`src/rtl/mem_bus_master.sv`:
```
// mem_bus_master: CPU-side initiator for the MU0 memory bus.
//
// Takes one read or write request at a time from the core over a valid/ready handshake.
// It raises memRq for WAIT_CYCLES+1 cycles, then holds addr/readNotWrite/memWData for one
// more cycle. It then returns a one-cycle response pulse, which carries the read data
// for reads.
//
// Ports:
//   clk, reset        - system clock; asynchronous active-high reset
//   reqValid/reqReady - request handshake (reqReady is low while in reset)
//   reqRead           - 1 = read, 0 = write (sampled at acceptance)
//   reqAddr/reqWData  - request address / write data (sampled at acceptance)
//   rspValid          - one-cycle completion pulse
//   rspRead/rspData   - kind of completed transaction / captured read data
//   memRq             - bus request strobe
//   readNotWrite      - bus direction (1 = read)
//   addr/memWData     - bus address / write data to memory
//   memRData          - read data from memory
module mem_bus_master #(
  parameter int unsigned ADDR_WIDTH  = 16,
  parameter int unsigned DATA_WIDTH  = 16,
  parameter int          WAIT_CYCLES = 1
) (
  input  logic                  clk,
  input  logic                  reset,
  input  logic                  reqValid,
  output logic                  reqReady,
  input  logic                  reqRead,
  input  logic [ADDR_WIDTH-1:0] reqAddr,
  input  logic [DATA_WIDTH-1:0] reqWData,
  output logic                  rspValid,
  output logic                  rspRead,
  output logic [DATA_WIDTH-1:0] rspData,
  output logic                  memRq,
  output logic                  readNotWrite,
  output logic [ADDR_WIDTH-1:0] addr,
  output logic [DATA_WIDTH-1:0] memWData,
  input  logic [DATA_WIDTH-1:0] memRData
);

  // The wait counter is 4 bits wide, so larger values cannot be represented.
  if (WAIT_CYCLES < 0 || WAIT_CYCLES > 15) begin : gen_wait_cycles_check
    $fatal(1, "mem_bus_master: WAIT_CYCLES must be in 0..15");
  end

  localparam logic [3:0] WaitInit = 4'(WAIT_CYCLES);

  typedef enum logic [1:0] {StIdle, StAccess, StHold, StResp} state_e;

  state_e                state_q, state_d;
  logic [3:0]            cnt_q, cnt_d;
  logic                  mem_rq_q, mem_rq_d;
  logic                  rnw_q, rnw_d;
  logic [ADDR_WIDTH-1:0] addr_q, addr_d;
  logic [DATA_WIDTH-1:0] wdata_q, wdata_d;
  logic                  rsp_valid_q, rsp_valid_d;
  logic                  rsp_read_q, rsp_read_d;
  logic [DATA_WIDTH-1:0] rsp_data_q, rsp_data_d;

  always_ff @(posedge clk or posedge reset) begin
    if (reset) begin
      state_q     <= StIdle;
      cnt_q       <= '0;
      mem_rq_q    <= 1'b0;
      rnw_q       <= 1'b1;
      addr_q      <= '0;
      wdata_q     <= '0;
      rsp_valid_q <= 1'b0;
      rsp_read_q  <= 1'b0;
      rsp_data_q  <= '0;
    end else begin
      state_q     <= state_d;
      cnt_q       <= cnt_d;
      mem_rq_q    <= mem_rq_d;
      rnw_q       <= rnw_d;
      addr_q      <= addr_d;
      wdata_q     <= wdata_d;
      rsp_valid_q <= rsp_valid_d;
      rsp_read_q  <= rsp_read_d;
      rsp_data_q  <= rsp_data_d;
    end
  end

  always_comb begin
    state_d     = state_q;
    cnt_d       = cnt_q;
    mem_rq_d    = mem_rq_q;
    rnw_d       = rnw_q;
    addr_d      = addr_q;
    wdata_d     = wdata_q;
    rsp_valid_d = rsp_valid_q;
    rsp_read_d  = rsp_read_q;
    rsp_data_d  = rsp_data_q;

    case (state_q)
      StIdle: begin
        // The clocked branch only runs with reset low, so reqReady is implied here.
        if (reqValid) begin
          rnw_d    = reqRead;
          addr_d   = reqAddr;
          wdata_d  = reqWData;
          mem_rq_d = 1'b1;
          cnt_d    = WaitInit;
          state_d  = StAccess;
        end
      end
      StAccess: begin
        if (cnt_q != 4'd0) begin
          cnt_d = cnt_q - 4'd1;
        end else begin
          // Final strobe cycle: the only point where memory data is valid for a read.
          if (rnw_q) begin
            rsp_data_d = memRData;
          end
          mem_rq_d = 1'b0;
          state_d  = StHold;
        end
      end
      StHold: begin
        // Address and write data stay put one cycle past memRq for the write latch.
        rsp_valid_d = 1'b1;
        rsp_read_d  = rnw_q;
        rnw_d       = 1'b1;
        state_d     = StResp;
      end
      StResp: begin
        rsp_valid_d = 1'b0;
        state_d     = StIdle;
      end
      default: begin
        state_d = StIdle;
      end
    endcase
  end

  assign reqReady     = (state_q == StIdle) && !reset;
  assign rspValid     = rsp_valid_q;
  assign rspRead      = rsp_read_q;
  assign rspData      = rsp_data_q;
  assign memRq        = mem_rq_q;
  assign readNotWrite = rnw_q;
  assign addr         = addr_q;
  assign memWData     = wdata_q;

endmodule
```
`config.mk`:
```
export PLATFORM = asap7
export DESIGN_NAME = mem_bus_master
export DESIGN_NICKNAME = d
export VERILOG_FILES = /design/src/rtl/mem_bus_master.sv
export SDC_FILE = /design/constraint.sdc
export NUM_CORES = 1
export LEC_CHECK = 0
export ABC_AREA = 1
export ABC_CLOCK_PERIOD_IN_PS = 680
export BUFFER_PORTS_ARGS = -buffer_cell BUFx4_ASAP7_75t_R
export CAP_MARGIN = 10
export CORE_MARGIN = 0.5
export CORE_UTILIZATION = 47
export CORNER = TC
export DETAILED_ROUTE_END_ITERATION = 16
export PLACE_DENSITY = 0.75
export REMOVE_ABC_BUFFERS = 1
export SETUP_SLACK_MARGIN = 40.0
export SLEW_MARGIN = 20
export SYNTH_ARGS = -nofsm -noshare
export SYNTH_HDL_FRONTEND = slang
export SYNTH_SLANG_ARGS = --single-unit
```
`constraint.sdc`:
```
# times in ps, capacitances in fF
create_clock -name clk -period 680 [get_ports clk]
set_input_delay 34 -clock clk [delete_from_list [all_inputs] [get_ports clk]]
set_output_delay 34 -clock clk [all_outputs]
set_load 1 [all_outputs]
```
==> results of run 1 <==
==> state kept, by name, summed over array words and instances, names as in the netlist <==
signal	flops
addr	16
memWData	16
rspData	16
cnt_q	4
state_q	2
memRq	1
readNotWrite	1
rspRead	1
rspValid	1
==> layout make-up <==
type	instances	area, µm²	share of cell area
clock buffer	14	1.52	0.0245
clock inverter	2	0.175	0.00283
inverter	62	2.89	0.0467
multi-input combinational	151	16.3	0.264
sequential	58	22.0	0.355
tap	70	2.04	0.0330
tie	58	2.54	0.0410
timing repair buffer	155	14.4	0.232
==> cells in the mapped netlist <==
| cell | number | share of area |
|---|---|---|
| INVx3 | 3 | 0.0052 |
| OAI21x1 | 20 | 0.055 |
| AOI21x1 | 3 | 0.0082 |
| BUFx6f | 1 | 0.0034 |
| BUFx3 | 4 | 0.0082 |
| NOR2x1 | 4 | 0.0082 |
| INVx1 | 58 | 0.060 |
| DFFASRHQNx1 | 58 | 0.52 |
| NAND2x1 | 16 | 0.033 |
| NOR2x2 | 2 | 0.0069 |
| AOI22x1 | 1 | 0.0034 |
| NAND3x1 | 20 | 0.076 |
| BUFx4f | 2 | 0.0055 |
| BUFx2 | 3 | 0.0052 |
| NOR3x1 | 1 | 0.0038 |
| TIEHIx1 | 1 | 0.0010 |
| INVx6 | 1 | 0.0027 |
| NAND2x2 | 13 | 0.045 |
| AND3x1 | 1 | 0.0021 |
| AO21x1 | 37 | 0.076 |
| AND2x2 | 33 | 0.068 |
| BUFx12f | 1 | 0.0062 |
==> final timing paths <==
check	from	end	depth (start not counted)	slack (ps)
worst max register to register	cnt_q[2]$_DFFE_PP0P_	rspData[8]$_DFFE_PP0P_	5	386
worst min-delay path	reqValid	state_q[0]$_DFFE_PP0P_	3	8
worst max-delay path	cnt_q[2]$_DFFE_PP0P_	rspData[8]$_DFFE_PP0P_	5	386
min in group asynchronous	reset	cnt_q[3]$_DFFE_PP0P_	3	29
worst min register to register	cnt_q[3]$_DFFE_PP0P_	cnt_q[3]$_DFFE_PP0P_	1	62
max in group asynchronous	reset	readNotWrite$_DFFE_PP1P_	3	555
==> kinds of logic after synthesis <==
| logic type | after synthesis |
|---|---|
| flops | 58 |
| compound gates | 61 |
| other cells | 1 |
| simple gates | 90 |
| buf+inv | 73 |
==> routing by layer <==
layer / wire (µm) / up-vias / part of all wire
M6: 0 / 0 / 0
M4: 69 / 68 / 0.084
M5: 46 / 0 / 0.056
M1: - / 1228 / -
M2: 278 / 1655 / 0.34
M7: 0 / - / 0
M3: 427 / 182 / 0.52
==> metrics by stage <==
step,hold WS (ps),setup WS (ps),area [µm²],util
6_report,8.02,386,61.8,0.693
5_1_grt,3.15,373,61.8,0.693
4_1_cts,0.00934,387,61.2,0.685
3_5_place_dp,63.7,389,56.6,0.634
3_3_place_gp,64.0,394,56.6,0.634
2_1_floorplan,38.0,327,43.7,-
==> timing repair <==
item                                    CTS  global route
endpoints found under the setup margin    0             0
hold buffers                             40             9
endpoints found under the hold margin    40             9
==> critical path, stage by stage (launching register included) <==
cell and delay (ps):
DFFASRHQNx1 85, NAND2x2 32, NOR2x2 51, INVx3 62, OAI21x1 24, NAND2x2 13
==> power by group <==
part           internal [W]  total (W)  switching, W  leakage [nW]
Clock             0.0000392  0.0000771     0.0000379          2.05
Sequential         0.000166   0.000187     0.0000207          9.86
Combinational      0.000160   0.000328      0.000168          30.9
Total              0.000366   0.000592      0.000227          42.8
==> run metrics, run 1 <==
total grt overflow=0; Min-Delay Path Class=primary input to flop; CP required=roughly 720 ps; pwr/cell area=~9600 nW/µm²; xor/xnor cell area share of the yosys netlist=0; TNS Setup=0 ps; synthesized instance count=between 200 and 300; worst-margin pin slew=between 150 and 200 ps; IO Pins=between 100 and 150; Pins Over Slew Limit=0; largest family of logic cells by synthesized area=simple AND/OR/NAND/NOR gates; Root Driver=BUFx2; vias in the first global route=3127; Initial Util=0.475; M2 usage in global routing=0.199; fmax=approximately 3.4 GHz; Pleak=42.8 nW; Die Area=110 µm²; sequential share of the synthesized area=0.518; Max IR drop VDD=approximately 3.0 mV; buffers added on ports=104; Tcrit/Tclk final=0.433; GR peak layer=M3; simple-gate share of the synthesized area=0.242; Final Total Pwr=just under 0.0006 W; GP Congestion=0.517; Max Cap Violations=0; most common cell after layout, fill and taps aside=BUFx4; CP Max Fanout=19; Via density=5.50; CTS tree=done; pin count of the biggest net entering global routing=59; clock skew=approximately 5.5 ps; Die Wd=10.5 µm; DR WL/cell=roughly 1.4 µm; Yosys warning count=1; CTS resizes=0; WS Path Type=flop to flop; Clock Latency Late Sink=between 60 and 70 ps; M3 usage=0.206; DIE HEIGHT=around 11 µm; Compound-Gate Fraction of Synth Area=0.143; 1st-pass router iterations=3; post-synthesis adder-cell area fraction=0; slew margin rel.=0.416; setup violators final=0; clock slew at the register clock pins of the worst setup and hold paths=between 30 and 40 ps; CTS sink count=a little under 60; Final min period=294 ps; TritonCTS Buffers=9; num rows=35; syn avg cell area=approximately 0.15 µm²; non-filler cells, final=570; final net count=about 550; Cell variety after synth=22; share of cells above drive strength 1=0.448; first-pass GRT wire length=between 1000 and 1500 µm; CP Capture Type=flop; flops & latches, synth=58; GRT Overall Usage=0.0971; htree depth=3; mapped cell area=~42 µm²; CORE AREA=between 80 and 90 µm²; run status=finished clean; ANT cells=0; RSZ-0062 raised after global routing=no; maximum buffer depth of the clock tree=2; DRC Markers=0; final wirelength=around 820 µm; M4 Track Usage GR=0.0283; setup bufs post-CTS=0; area delta synth->final=45.7%; DR vias=approximately 3100; Final ANT Viol Nets=0; crit path DAT=around 340 ps; Initial DRC Count=roughly 110; filler instances=between 400 and 500; placed insts=a little over 500; post-DP HPWL=roughly 570 µm; Fin. Hold Viols=0; most frequent cells in the layout=104 x BUFx4, 59 x BUFx2, 58 x DFFASRHQNx1, 58 x TIEHIx1, 57 x INVx1; Critical Path Start Type=flop
Note: power is estimated with default switching activity, not from simulation.
==> run 2, diff against run 1 <==
--- a/config.mk
+++ b/config.mk
@@ -6,14 +6,14 @@
 export NUM_CORES = 1
 export LEC_CHECK = 0
 export ABC_AREA = 1
-export ABC_CLOCK_PERIOD_IN_PS = 680
+export ABC_CLOCK_PERIOD_IN_PS = 240
 export BUFFER_PORTS_ARGS = -buffer_cell BUFx4_ASAP7_75t_R
 export CAP_MARGIN = 10
 export CORE_MARGIN = 0.5
 export CORE_UTILIZATION = 47
 export CORNER = TC
 export DETAILED_ROUTE_END_ITERATION = 16
-export PLACE_DENSITY = 0.75
+export PLACE_DENSITY = 0.78
 export REMOVE_ABC_BUFFERS = 1
 export SETUP_SLACK_MARGIN = 40.0
 export SLEW_MARGIN = 20
==> constraint.sdc (replaced) <==
# times in ps, capacitances in fF
create_clock -name clk -period 240 [get_ports clk]
set_input_delay 12 -clock clk [delete_from_list [all_inputs] [get_ports clk]]
set_output_delay 12 -clock clk [all_outputs]
set_load 1 [all_outputs]
==> run metrics, run 2 (synthesis results as in run 1) <==
buffers added on ports=approximately 100; area delta synth->final=68.1%; worst-margin pin slew=between 70 and 80 ps; clock slew at the register clock pins of the worst setup and hold paths=roughly 33 ps; run status=finished clean; M3 routed WL=approximately 590 µm; filler instances=approximately 350; htree depth=3; Die Wd=10.5 µm; non-filler cells, final=660; total grt overflow=0; CTS tree=done; Min-Delay Path Class=primary input to flop; WS Path Type=flop to flop; maximum buffer depth of the clock tree=2; Clock Latency Late Sink=~62 ps; Pleak=between 50 and 60 nW; most frequent cells in the layout=115 x BUFx2, 102 x BUFx4, 58 x DFFASRHQNx1, 58 x TIEHIx1, 57 x INVx1; final net count=between 600 and 700; clock skew=6.00 ps; Fin. Hold Viols=0; post-DP HPWL=between 500 and 600 µm; Final min period=around 230 ps; CP Capture Type=flop; slew margin rel.=0.754; RSZ-0062 raised after global routing=yes; CP Max Fanout=8; reg-to-reg slack, setup=about 10 ps; final worst setup slack=10.4 ps; DIE HEIGHT=between 10 and 15 µm; ANT cells=0; Via density=between 5 and 6; 1st-pass router iterations=4; DRT M2 WL=329 µm; GRT Overall Usage=0.115; vias in the first global route=~3500; crit path DAT=~290 ps; Worst R2R Start=state_q[0]$_DFFE_PP0P_; RR Endpoint=cnt_q[1]$_DFFE_PP0P_; cells on worst reg2reg path=7; CTS sink count=58; final wirelength=1040 µm; pwr/cell area=26600 nW/µm²; CORE AREA=around 89 µm²; sequential cell area=between 20 and 25 µm²; DR vias=about 3700; Root Driver=BUFx2; placed insts=a little over 500; Pins Over Slew Limit=0; Die Area=around 110 µm²; GP Congestion=between 0.5 and 0.6; Final ANT Viol Nets=0; IO Pins=roughly 110; DR WL/cell=1.58 µm; dpl ws=12.0 ps; HP Start=reqRead; TritonCTS Buffers=9; share of cells above drive strength 1=0.534; most common cell after layout, fill and taps aside=BUFx2; setup violators final=0; Tcrit/Tclk final=0.957; pin count of the biggest net entering global routing=46; Max Cap Violations=0; Initial Util=0.475; area of the multi-input gates=around 17 µm²; Initial DRC Count=31; Critical Path Start Type=flop; DRC Markers=0; first-pass GRT wire length=1600 µm; CP Capture Point=cnt_q[1]$_DFFE_PP0P_; M4 WL=slightly below 80 µm; fmax=about 4.4 GHz; num rows=35; hold path depth=5; Max IR drop VDD=~11 mV; CP required=around 300 ps; CP startpoint=state_q[0]$_DFFE_PP0P_
run 2: changes by cell type in the layout (fill, tap and decap cells not counted), moves of 6 or more:
cell     previous run  this run
AND2x4              0         6
BUFx3               2        16
BUFx2              59       115
BUFx12f             0         8
AND2x2             33        27
BUFx6f              0        12
run 2: power breakdown:
part	switching [W]	internal, W	total, W	leakage (nW)
Sequential	0.0000542	0.000471	0.000525	9.86
Combinational	0.000555	0.000622	0.00118	45.3
Clock	0.000109	0.0000861	0.000195	1.65
run 2: area by class of cell:
class / count / share of cell area
Multi-Input combinational cell: 151 / 0.235
Tie cell: 58 / 0.0356
Timing Repair Buffer: 244 / 0.329
Clock buffer: 13 / 0.0170
Sequential cell: 58 / 0.308
Clock inverter: 3 / 0.00347
Timing Repair inverter: 1 / 0.00163
Inverter: 62 / 0.0419
Tap cell: 70 / 0.0286
run 2: worst max-delay path, cell delays in order, from the launching register on:
cell and delay (ps):
DFFASRHQNx1 81, NAND3x1 36, BUFx3 27, BUFx6f 20, INVx8 12, BUFx12f 22
OAI21x1 13, NAND2x1 10
run 2: worst min-delay path by stage:
stage,slack (ps),end
4_1_cts,4,readNotWrite$_DFFE_PP1P_
2_1_floorplan,16,readNotWrite$_DFFE_PP1P_
3_5_place_dp,36,rspData[14]$_DFFE_PP0P_
6_report,5,readNotWrite$_DFFE_PP1P_
3_3_place_gp,36,rspData[10]$_DFFE_PP0P_
5_1_grt,1,addr[11]$_DFFE_PP0P_
run 2: per-stage QoR:
step	setup TNS (ps)	hold slack (ps)	util	cell area, µm²	power [W]
after global placement	0	36.4	0.643	57.4	0.00148
after detailed placement	0	36.5	0.643	57.4	0.00149
after floorplan	-3665	16.0	-	43.7	0.00116
after global routing	0	1.48	0.799	71.4	0.00196
after CTS	0	3.76	0.784	70.0	0.00183
final	0	5.03	0.799	71.4	0.00190
run 2: per-layer routing:
metal  vias up  track usage  part of all wire
M7           -            0                 0
M6           0            0                 0
M5           0       0.0427             0.048
M4          73       0.0294             0.074
M3         237        0.264              0.56
M2        1967        0.222              0.32
M1        1408            -                 -
run 2: timing repair:
action,4_1_cts,5_1_grt
setup buffers,10,9
gates cloned,7,2
hold endpoints to repair,63,0
hold buffers,104,0
setup endpoints to repair,55,57
resized for setup,44,9
pin swaps,2,6
